**config.mk**
```make
export PLATFORM = asap7
export DESIGN_NAME = pipeline_hazard_ctrl
export DESIGN_NICKNAME = d
export VERILOG_FILES = /design/src/rtl/pipeline_hazard_ctrl.sv
export SDC_FILE = /design/constraint.sdc
export NUM_CORES = 1
export LEC_CHECK = 0
export BUFFER_PORTS_ARGS = -buffer_cell BUFx2_ASAP7_75t_R
export CORE_ASPECT_RATIO = 1.5
export CORE_UTILIZATION = 35
export CORNER = BC
export DETAILED_ROUTE_END_ITERATION = 8
export PLACE_DENSITY_LB_ADDON = 0.1
export SLEW_MARGIN = 20
export SYNTH_ARGS = -nofsm -noshare
export SYNTH_HDL_FRONTEND = slang
export SYNTH_SLANG_ARGS = --single-unit
export TNS_END_PERCENT = 5
```
**constraint.sdc**
```tcl
# times in ps, capacitances in fF
create_clock -name CLK -period 305 [get_ports CLK]
set_input_delay 61 -clock CLK [delete_from_list [all_inputs] [get_ports CLK]]
set_output_delay 61 -clock CLK [all_outputs]
set_load 3 [all_outputs]
```
**src/rtl/pipeline_hazard_ctrl.sv**
```systemverilog
// ---------------------------------------------------------------------------
// pipeline_hazard_ctrl
//
// Purpose:
//   Sequences a 5-stage pipeline around the execute stage. Produces the enable
//   and flush controls for the IF/ID, ID/EX, EX/MEM and MEM/WB latches, plus the
//   PC enable and redirect. Stall and flush causes:
//     - load-use hazards between the load in EX and its consumer in ID
//     - taken branches and jumps, which are resolved in EX
//     - instruction-fetch (ihit) and data-access (dhit) waits
//   A halt reaching WB is latched until reset. Two saturating performance
//   counters record stall cycles and taken redirects.
//
// Ports:
//   CLK, nRST            clock (rising edge), asynchronous active-low reset
//   ihit, dhit           fetch / data access completes this cycle
//   mem_dREN, mem_dWEN   load / store in MEM
//   ex_dREN, ex_regDst   load in EX and its destination register
//   id_rs, id_rt,
//   id_rs_used,
//   id_rt_used           ID source registers and whether they are read
//   ex_branch, ex_bne,
//   ex_equal, ex_jump    control-flow information from EX
//   wb_halt              halt instruction in WB
//   pc_en, pc_redirect   PC update enable / take the EX target
//   ifid_en, ifid_flush  IF/ID latch enable / load a bubble
//   idex_en, idex_flush  ID/EX latch enable / load a bubble
//   exmem_en, memwb_en   EX/MEM and MEM/WB latch enables
//   dmem_req             data request to the cache
//   halted               sticky halt
//   stall_cnt            cycles with pc_en=0 while not halted (saturating)
//   flush_cnt            taken redirects (saturating)
//   dbg_state            current FSM state (0=RUN, 1=MEMWAIT, 2=HALT)
// ---------------------------------------------------------------------------
module pipeline_hazard_ctrl #(
    parameter int CNT_W = 32
) (
    input  logic             CLK,
    input  logic             nRST,
    input  logic             ihit,
    input  logic             dhit,
    input  logic             mem_dREN,
    input  logic             mem_dWEN,
    input  logic             ex_dREN,
    input  logic [4:0]       ex_regDst,
    input  logic [4:0]       id_rs,
    input  logic [4:0]       id_rt,
    input  logic             id_rs_used,
    input  logic             id_rt_used,
    input  logic             ex_branch,
    input  logic             ex_bne,
    input  logic             ex_equal,
    input  logic             ex_jump,
    input  logic             wb_halt,
    output logic             pc_en,
    output logic             pc_redirect,
    output logic             ifid_en,
    output logic             ifid_flush,
    output logic             idex_en,
    output logic             idex_flush,
    output logic             exmem_en,
    output logic             memwb_en,
    output logic             dmem_req,
    output logic             halted,
    output logic [CNT_W-1:0] stall_cnt,
    output logic [CNT_W-1:0] flush_cnt,
    output logic [1:0]       dbg_state
);

    typedef enum logic [1:0] {
        ST_RUN     = 2'd0,
        ST_MEMWAIT = 2'd1,
        ST_HALT    = 2'd2
    } state_t;

    state_t            state_q, state_d;
    logic              served_q, served_d;
    logic [CNT_W-1:0]  stall_cnt_q, stall_cnt_d;
    logic [CNT_W-1:0]  flush_cnt_q, flush_cnt_d;

    logic mem_acc;
    logic not_halt;
    logic adv;
    logic taken;
    logic lduse;

    // Data handshake: dmem_req is the request (valid) toward the cache and
    // dhit is its completion (ready). An access completes in any cycle where
    // dmem_req and dhit are both high. Once completed, served holds the result
    // so the request drops even if the pipeline cannot advance yet (waiting on
    // ihit). served clears when MEM/WB finally captures that access.
    always_comb begin
        mem_acc  = mem_dREN | mem_dWEN;
        not_halt = (state_q != ST_HALT);
        // nRST is folded in so every output is 0 while reset is asserted.
        adv      = nRST & ihit & (~mem_acc | dhit | served_q) & not_halt;
        taken    = ex_jump | (ex_branch & (ex_equal ^ ex_bne));
        // r0 is hardwired to zero, so a load targeting it never creates a hazard.
        lduse    = ex_dREN & (ex_regDst != 5'd0) &
                   ((id_rs_used & (id_rs == ex_regDst)) |
                    (id_rt_used & (id_rt == ex_regDst)));
    end

    // Latch and PC control, in priority order: no advance, redirect, load-use.
    always_comb begin
        pc_en       = 1'b0;
        pc_redirect = 1'b0;
        ifid_en     = 1'b0;
        ifid_flush  = 1'b0;
        idex_en     = 1'b0;
        idex_flush  = 1'b0;
        exmem_en    = 1'b0;
        memwb_en    = 1'b0;
        if (adv) begin
            exmem_en = 1'b1;
            memwb_en = 1'b1;
            idex_en  = 1'b1;
            if (taken) begin
                // Redirect squashes the ID instruction as well, so a load-use
                // stall on it would be pointless.
                pc_en       = 1'b1;
                pc_redirect = 1'b1;
                ifid_en     = 1'b1;
                ifid_flush  = 1'b1;
                idex_flush  = 1'b1;
            end else if (lduse) begin
                // Hold PC and IF/ID; inject one bubble into EX. Next cycle the
                // load sits in MEM and forwarding covers the dependency.
                idex_flush = 1'b1;
            end else begin
                pc_en   = 1'b1;
                ifid_en = 1'b1;
            end
        end
    end

    always_comb begin
        dmem_req  = nRST & mem_acc & ~served_q & not_halt;
        halted    = nRST & (state_q == ST_HALT);
        stall_cnt = stall_cnt_q;
        flush_cnt = flush_cnt_q;
        dbg_state = state_q;
    end

    // FSM next state.
    always_comb begin
        state_d = state_q;
        case (state_q)
            ST_RUN: begin
                if (wb_halt & memwb_en)
                    state_d = ST_HALT;
                else if (mem_acc & ~dhit & ~served_q)
                    state_d = ST_MEMWAIT;
            end
            ST_MEMWAIT: begin
                if (wb_halt)
                    state_d = ST_HALT;
                else if (dhit)
                    state_d = ST_RUN;
            end
            ST_HALT: state_d = ST_HALT;
            default: state_d = ST_RUN;
        endcase
    end

    // served and the counters.
    always_comb begin
        served_d = served_q;
        if (memwb_en)
            served_d = 1'b0;             // clear wins over a same-cycle set
        else if (dhit & mem_acc)
            served_d = 1'b1;

        stall_cnt_d = stall_cnt_q;
        if (~pc_en & not_halt & (stall_cnt_q != {CNT_W{1'b1}}))
            stall_cnt_d = stall_cnt_q + CNT_W'(1);

        flush_cnt_d = flush_cnt_q;
        if (pc_redirect & (flush_cnt_q != {CNT_W{1'b1}}))
            flush_cnt_d = flush_cnt_q + CNT_W'(1);
    end

    always_ff @(posedge CLK or negedge nRST) begin
        if (!nRST) begin
            state_q     <= ST_RUN;
            served_q    <= 1'b0;
            stall_cnt_q <= '0;
            flush_cnt_q <= '0;
        end else begin
            state_q     <= state_d;
            served_q    <= served_d;
            stall_cnt_q <= stall_cnt_d;
            flush_cnt_q <= flush_cnt_d;
        end
    end

endmodule

```
# After elaboration in Yosys (flattened, before gate mapping)

Index checks and enable logic that the tools add are counted.

Output and inout port bits: 76
Register bits: 67
Word-level logic and storage cells: 64
Bits of input ports: 29

Add/sub/neg operators: 2
Reduce and logical (&&, ||, !) cells: 4
Multiplexer cells: 16
Bitwise logic cells: 29
Eq/ne operators: 9

Operator list:

| operator                                             | count |
|---|---|
| adder 32 x 1 -> 32 bit (second input constant)       | 2 |
| != test 32 bit (second input constant)               | 2 |
| AND 1 bit                                            | 19 |
| 2-to-1 mux 1 bit                                     | 11 |
| equality test 5 bit                                  | 2 |
| 2-to-1 mux 2 bit                                     | 4 |
| != test 3 bit (second input constant)                | 2 |
| one-hot mux 2 bit (3 select lines)                   | 1 |
| bitwise OR 1 bit                                     | 5 |
| nonzero test 5 bit                                   | 1 |
| inverter 1 bit                                       | 4 |
| equality test 2 x 1 -> 1 bit (second input constant) | 1 |
| equality test 2 bit (second input constant)          | 1 |
| zero test 2 bit                                      | 1 |
| != test 2 bit (second input constant)                | 1 |
| AND reduction 2 bit                                  | 1 |
| nonzero test 2 bit                                   | 1 |
| bitwise XOR 1 bit                                    | 1 |

# Logic depth before layout (Yosys ltp)

Gate-level depths: netlist of run 1.

Depth in word-level cells: 10
Gate-level depth with buffers: 9
Depth with buffers taken out: 8

# Worst setup path before layout of run 1

Ideal clock, no wire load.

Path kind: register -> register
Start point: register stall_cnt_q[2], in the netlist stall_cnt[2]
End point: register stall_cnt_q[19], in the netlist stall_cnt[19]
Required time: 289.9 ps
Setup slack: 38.5 ps
Path buffers: 3
Arrival: 251.4 ps
Setup time: 15.1 ps
Stages on the path, launching flop included: 10
Period minus slack after synthesis: 266.5 ps
Cell sequence: DFFASRHQNx1 OR5x2 OR4x1 BUFx6f OR4x1 BUFx6f OR2x6 BUFx12f AND3x1 AOI21x1

Cells in the longest elaborated chain, start to end: 2
Elaborated cells on any way between the ends: 3
Those cells by class: 1 x add/sub; 1 x eq/ne; 1 x bitwise

Ends and longest elaborated chain:

| item                                                                           | RTL line | source |
|---|---|---|
| start: declaration                                                             | 78       | `logic [CNT_W-1:0] stall_cnt_q, stall_cnt_d;` |
| start signal: assignment                                                       | 192      | `stall_cnt_q <= stall_cnt_d;` |
| parallel branches: the longest is 2 deep, another holds adder 32 x 1 -> 32 bit | --       |  |

Parallel ways; which one is timed is not known.
A chain may end at the register's enable or synchronous reset.

# Final worst setup path of run 1

Start point: register state_q[0], in the netlist dbg_state[0]
End point: output port pc_redirect

Cells in the longest elaborated chain, start to end: 3

Ends and longest elaborated chain:

| item                     | RTL line | source |
|---|---|---|
| start: declaration       | 76       | `state_t state_q, state_d;` |
| start signal: assignment | 190      | `state_q <= state_d;` |
| != test 2 bit            | 94       | `not_halt = (state_q != ST_HALT);` |
| AND 1 bit                | 96       | `adv = nRST & ihit & (~mem_acc \| dhit \| served_q) & not_halt;` |
| 2-to-1 mux 1 bit         | 114      | `if (adv) begin` |
| end: declaration         | 56       | `output logic pc_redirect,` |

Every way passes these cells.

==> run_results.csv, run 1 <==
group,metric,value,unit
outcome,outcome,"completed",
clock_tree,cts_buffer_depth,2,
clock_tree,cts_tree,"built",
sta,tightest_slew,170,ps
pwr,finalPower,958,uW
pwr,peakVddDrop,0.00421,V
synthesis,synth_top_area_share,45.3,%
worst_setup_path,cpPeakStageDelay,54,ps
global_routing,grt_usage,7.13,%
pwr,power.internal,579,uW
routing,dr_total_vias,4095,
clock_tree,path_clk_slew,17,ps
sta,hold_viol_final,0,
pwr,switching_share,39.6,%
place,placed_cell_area,69.3,um^2
synthesis,yosysSeqAreaShare,45.3,%
clock_tree,ctsResizeCount,0,
worst_setup_path,crit_type,"reg2out",
sta,totalNegativeSetupSlack,0,ps
synthesis,syn-instance-count,382,
worst_setup_path,cp-end-kind,"output port",
synthesis,synth_commonest_cells,"INVx1, DFFASRHQNx1, XNOR2x2",
clock_tree,ctsRootBufferMaster,"BUFx4",
die,core_area,158,um^2
worst_setup_path,critical_path.max_fanout,7,
synthesis,synth_warnings,1,
sta,whs,25.6,ps
clock_tree,hold_buffers,0,
worst_setup_path,cp-start-kind,"flop",
flow_run,max-cap-violations,0,
global_routing,grt_pass1_wl,1960,um
sta,fin_skew,3.80,ps
routing,vias_per_cell,6.04,
global_routing,grt-ovfl-total,0,
synthesis,synth-seq-cells,67,
die,dieArea,216,um^2
routing,wl_m2,425,um
synthesis,synth_top_area_cell,"DFFASRHQNx1",
routing,wl_per_cell,1.83,um
global_routing,grt_pass1_vias,4101,
pwr,pwr-share-comb,37.7,%
place,place.gp.congestion,0.540,
routing,post-route-drc-count,0,
worst_setup_path,cp_num_buf_inv,3,
synthesis,netlist_area,56.1,um^2
sta,rsz0062_at_grt,"false",
sta,drv_slew,0,
sta,setup_viol,0,
sta,fmax,3430,MHz
cells_and_area,drive_gt1_share,36.7,%
routing,wl_m4,88,um
cells_and_area,fillerInstances,902,
pwr,power_frac_clock,23.7,%
sta,period_share,95.5,%
die,start_util,35.5,%
place,hpwl,958,um
pwr,seqPwrFrac,38.6,%
cells_and_area,num_antenna_cells,0,
place,io_buffers,104,
cells_and_area,final_area,70.9,um^2
worst_setup_path,cp_slowest_cell,"DFFASRHQNx1",
routing,wl_m3,661,um
die,ios,105,
synthesis,synth_cell_types,34,
die,fp-row-count,57,
die,die_x,12.3,um
routing,ant_nets,0,
routing,firstDrtPassIters,4,
place,dp_slack,30.1,ps
worst_hold_path,worstHoldPathType,"in2reg",
synthesis,synth_ff_type,"DFFASRHQNx1",
cells_and_area,nets,588,
routing,wl,1240,um
worst_setup_path,crit_required,244,ps
clock_tree,htreeDepth,3,
cells_and_area,syn_to_final_growth,26.4,%
sta,relSlewSlack,46.9,%
worst_setup_path,cp_top_family,"buffers and inverters",
sta,period_needed,291,ps
clock_tree,cts_setup_buffers,0,
synthesis,syn_area_per_cell,0.147,um^2
worst_setup_path,cp_cell_sequence,"INVx1 -> OA211x2 -> AND2x2 -> NAND2x1 -> INVx2 -> BUFx2",
synthesis,synthTopCellsByArea,"DFFASRHQNx1, XNOR2x2, INVx1, OR4x1, OR3x1",
sta,layout_setup_ws,13.7,ps
clock_tree,cts.sinks,67,
pwr,p_switching,379,uW
worst_setup_path,crit_arrival,230,ps
pwr,p_per_area,13500,nW/um^2
global_routing,grt_max_degree,70,
pwr,p_leak,39.5,nW
synthesis,yosysMostFrequentCell,"INVx1",
synthesis,ys_async_sr_fraction,100,%
clock_tree,cts_buffers,9,
die,die_h,17.5,um
routing,drtIter0Drc,54,
clock_tree,clk_latency,48,ps
stage by stage:
| stage | instances | util, % |
|---|---|---|
| final | 678 | 44.9 |
| after global placement | 662 | 43.9 |
| after detailed placement | 662 | 43.9 |
| after CTS | 678 | 44.9 |
| after floorplan | 448 | - |
| after global routing | 678 | 44.9 |
power groups by stage:
stage	Combinational [mW]	Sequential (mW)	Clock, mW
finish	0.361	0.369	0.227
global route	0.377	0.373	0.243
CTS	0.365	0.370	0.232
detailed placement	0.364	0.377	0
global placement	0.362	0.376	0
floorplan	0.262	0.375	0
worst min-delay path, stage by stage:
cell and delay [ps]:
BUFx2 12, OAI21x1 6, AOI21x1 6
registers in the layout, indices dropped and copies added, names as in the netlist:
| name | cells |
|---|---|
| flush_cnt | 32 |
| stall_cnt | 32 |
| served_q | 1 |
| dbg_state | 2 |
layout make-up:
class | count | area (um^2) | area share (%)
Sequential cell | 67 | 25.4 | 35.8
Tap cell | 114 | 3.32 | 4.69
Inverter | 74 | 3.25 | 4.58
Timing Repair Buffer | 110 | 8.11 | 11.4
Multi-Input combinational cell | 230 | 26.3 | 37.1
Clock inverter | 6 | 0.481 | 0.678
Tie cell | 67 | 2.93 | 4.13
Clock buffer | 10 | 1.09 | 1.54
cell usage in the layout, fill, tap and decap left out, types with 9 or more instances in the layout:
master	n
AOI21x1	12
XNOR2x2	36
AND4x1	10
DFFASRHQNx1	67
NOR2x1	17
OR3x1	26
BUFx4	9
AND2x2	14
OAI21x1	16
INVx1	73
OR5x1	11
OR4x1	23
OA21x2	12
TIEHIx1	67
BUFx2	104
metal layers:
| metal | track usage (%) | up-vias | share of wire [%] |
|---|---|---|---|
| M7 | 0 | - | 0 |
| M6 | 0 | 0 | 0 |
| M5 | 3.10 | 2 | 5.2 |
| M4 | 2.72 | 74 | 7.1 |
| M3 | 15.4 | 193 | 53 |
| M2 | 13.5 | 2278 | 34 |
| M1 | - | 1548 | - |
final timing paths:
check | cells past startpoint | slack (ps) | end | startpoint
worst max-delay path | 6 | 14 | pc_redirect | dbg_state[0]
worst min-delay path | 3 | 26 | served_q | dhit
worst max register to register | 7 | 26 | stall_cnt[24] | stall_cnt[0]
worst min register to register | 1 | 39 | flush_cnt[31] | flush_cnt[31]
max in group asynchronous | 2 | 214 | flush_cnt[6] | nRST
min in group asynchronous | 2 | 51 | served_q | nRST
kinds of logic after synthesis:
kind of cell | synth area share [%]
XOR/XNOR | 12.8
buffers and inverters | 7.69
flip-flops | 45.3
AO/OA/AOI/OAI | 10.9
AND/OR/NAND/NOR | 23.3
other | 0.0780
No activity file was read; power rests on OpenSTA's default activity.
==> run 2, diff against run 1 <==
--- a/config.mk
+++ b/config.mk
@@ -10,7 +10,7 @@
 export CORE_UTILIZATION = 35
 export CORNER = BC
 export DETAILED_ROUTE_END_ITERATION = 8
-export PLACE_DENSITY_LB_ADDON = 0.1
+export PLACE_DENSITY = 0.6
 export SLEW_MARGIN = 20
 export SYNTH_ARGS = -nofsm -noshare
 export SYNTH_HDL_FRONTEND = slang
==> run 2 against run 1 <==
Compared with the run above:
- count of clock-buffer cells in the layout rose by 4
- combinational power grew 2%
- non-clock buffer count stayed put
- power up 2.8%
==> run_results.csv, run 2 (synthesis results as in run 1) <==
group,metric,value,unit
worst_hold_path,hp-start,"dhit",
clock_tree,clk_latency,46,ps
clock_tree,ctsRootBufferMaster,"BUFx4",
routing,wl_m2,396,um
clock_tree,cts_setup_buffers,0,
worst_setup_path,crit_arrival,226,ps
clock_tree,path_clk_slew,16,ps
worst_setup_path,cp_cell_sequence,"INVx1 -> OA211x2 -> AND2x2 -> NAND2x1 -> INVx2 -> BUFx2",
global_routing,grt_pass1_vias,4196,
die,start_util,35.5,%
global_routing,grt_max_degree,68,
cells_and_area,fin_cells,677,
clock_tree,hold_buffers,0,
routing,drtIter0Drc,52,
sta,tightest_slew,173,ps
worst_hold_path,hold_end,"served_q",
place,io_buffers,104,
global_routing,grt-ovfl-total,0,
sta,setup_viol,0,
sta,period_share,94.2,%
routing,ant_nets,0,
die,ios,105,
place,hpwl,976,um
cells_and_area,nets,588,
routing,wl_m3,665,um
clock_tree,cts_buffers,9,
routing,wl,1220,um
pwr,p_per_area,13800,nW/um^2
pwr,p_leak,39.8,nW
routing,post-route-drc-count,0,
clock_tree,cts_buffer_depth,2,
outcome,outcome,"completed",
cells_and_area,layout_common_cells,"BUFx2, INVx1, DFFASRHQNx1, TIEHIx1, XNOR2x2",
sta,fin_skew,3.19,ps
pwr,peakVddDrop,0.00518,V
sta,period_needed,287,ps
worst_setup_path,critical_path.max_fanout,7,
worst_setup_path,cp_slowest_cell,"DFFASRHQNx1",
worst_setup_path,reg2regPathDepth,7,
routing,wl_per_cell,1.80,um
cells_and_area,drive_gt1_share,36.6,%
cells_and_area,num_antenna_cells,0,
sta,hold_viol_final,0,
sta,rsz0062_at_grt,"false",
die,fp-row-count,57,
worst_setup_path,reg2reg_slack,28,ps
worst_setup_path,cp-end-kind,"output port",
worst_hold_path,worstHoldPathType,"in2reg",
sta,relSlewSlack,45.8,%
die,die_x,12.3,um
die,core_area,158,um^2
worst_setup_path,rr_startpoint,"stall_cnt[0]",
sta,totalNegativeSetupSlack,0,ps
cells_and_area,final_common_cell,"BUFx2",
global_routing,grt_usage,7.14,%
clock_tree,htreeDepth,3,
worst_setup_path,reg2reg_to,"stall_cnt[16]",
worst_setup_path,cp-start-kind,"flop",
die,die_h,17.5,um
place,place.gp.congestion,0.547,
routing,wl_m4,100,um
worst_setup_path,crit_required,244,ps
global_routing,grt_pass1_wl,1990,um
routing,dr_total_vias,4104,
place,placed_cells,662,
clock_tree,cts_tree,"built",
worst_setup_path,cpPeakStageDelay,53,ps
cells_and_area,syn_to_final_growth,26.9,%
worst_setup_path,crit_type,"reg2out",
sta,fmax,3480,MHz
pwr,finalPower,985,uW
clock_tree,ctsResizeCount,0,
flow_run,max-cap-violations,0,
worst_hold_path,holdPathStages,3,
clock_tree,cts.sinks,67,
routing,vias_per_cell,6.06,
sta,drv_slew,0,
routing,firstDrtPassIters,2,
die,dieArea,216,um^2
==> run 2: cell count changes in the layout (fill, tap and decap cells not counted), sizes merged <==
cell,delta
BUF,+4
INV,-5
==> run 2: final cells by class <==
class                           instances  area, um^2
Tap cell                              114        3.32
Inverter                               74        3.25
Clock inverter                          1      0.0729
Fill cell                             876        86.7
Clock buffer                           14        1.69
Tie cell                               67        2.93
Multi-Input combinational cell        230        26.3
Sequential cell                        67        25.4
Timing Repair Buffer                  110        8.16
==> run 2: stage by stage <==
step	utilization [%]	hold WS (ps)	setup WS, ps	instance area (um^2)
detailed placement	44.0	40.0	31.7	69.4
CTS	45.1	24.9	15.5	71.2
global placement	44.0	39.2	32.6	69.4
global route	45.1	23.8	7.26	71.2
floorplan	-	37.8	38.5	59.0
finish	45.1	26.8	17.8	71.2
==> run 2: how the worst max path moves through the flow <==
stage / to / start / cells after the start / slack (ps)
detailed placement: stall_cnt[11] / stall_cnt[1] / 6 / 32
finish: pc_redirect / dbg_state[0] / 6 / 18
floorplan: stall_cnt[19] / stall_cnt[2] / 9 / 38
CTS: ifid_flush / dbg_state[0] / 6 / 16
global route: ifid_flush / dbg_state[0] / 6 / 7
global placement: stall_cnt[16] / stall_cnt[0] / 7 / 33
==> run 2: power breakdown <==
part | switching [mW] | leakage, nW | internal, mW | total, mW
Clock | 0.113 | 1.39 | 0.135 | 0.247
Combinational | 0.200 | 30.6 | 0.167 | 0.368
Sequential | 0.0490 | 7.76 | 0.321 | 0.370
==> run 2: critical path, delay by kind of cell (launching register included) <==
kind / cells / cell delay (ps)
compound gates: 1 / 28
buf+inv: 3 / 57
simple gates: 2 / 40
flops: 1 / 53
==> run 2: routing by layer <==
metal | vias up | global-route usage (%) | share of wire (%)
M7 | - | 0 | 0
M6 | 0 | 0 | 0
M5 | 0 | 2.82 | 4.8
M4 | 71 | 2.40 | 8.2
M3 | 221 | 16.1 | 54
M2 | 2265 | 13.4 | 32
M1 | 1547 | - | -
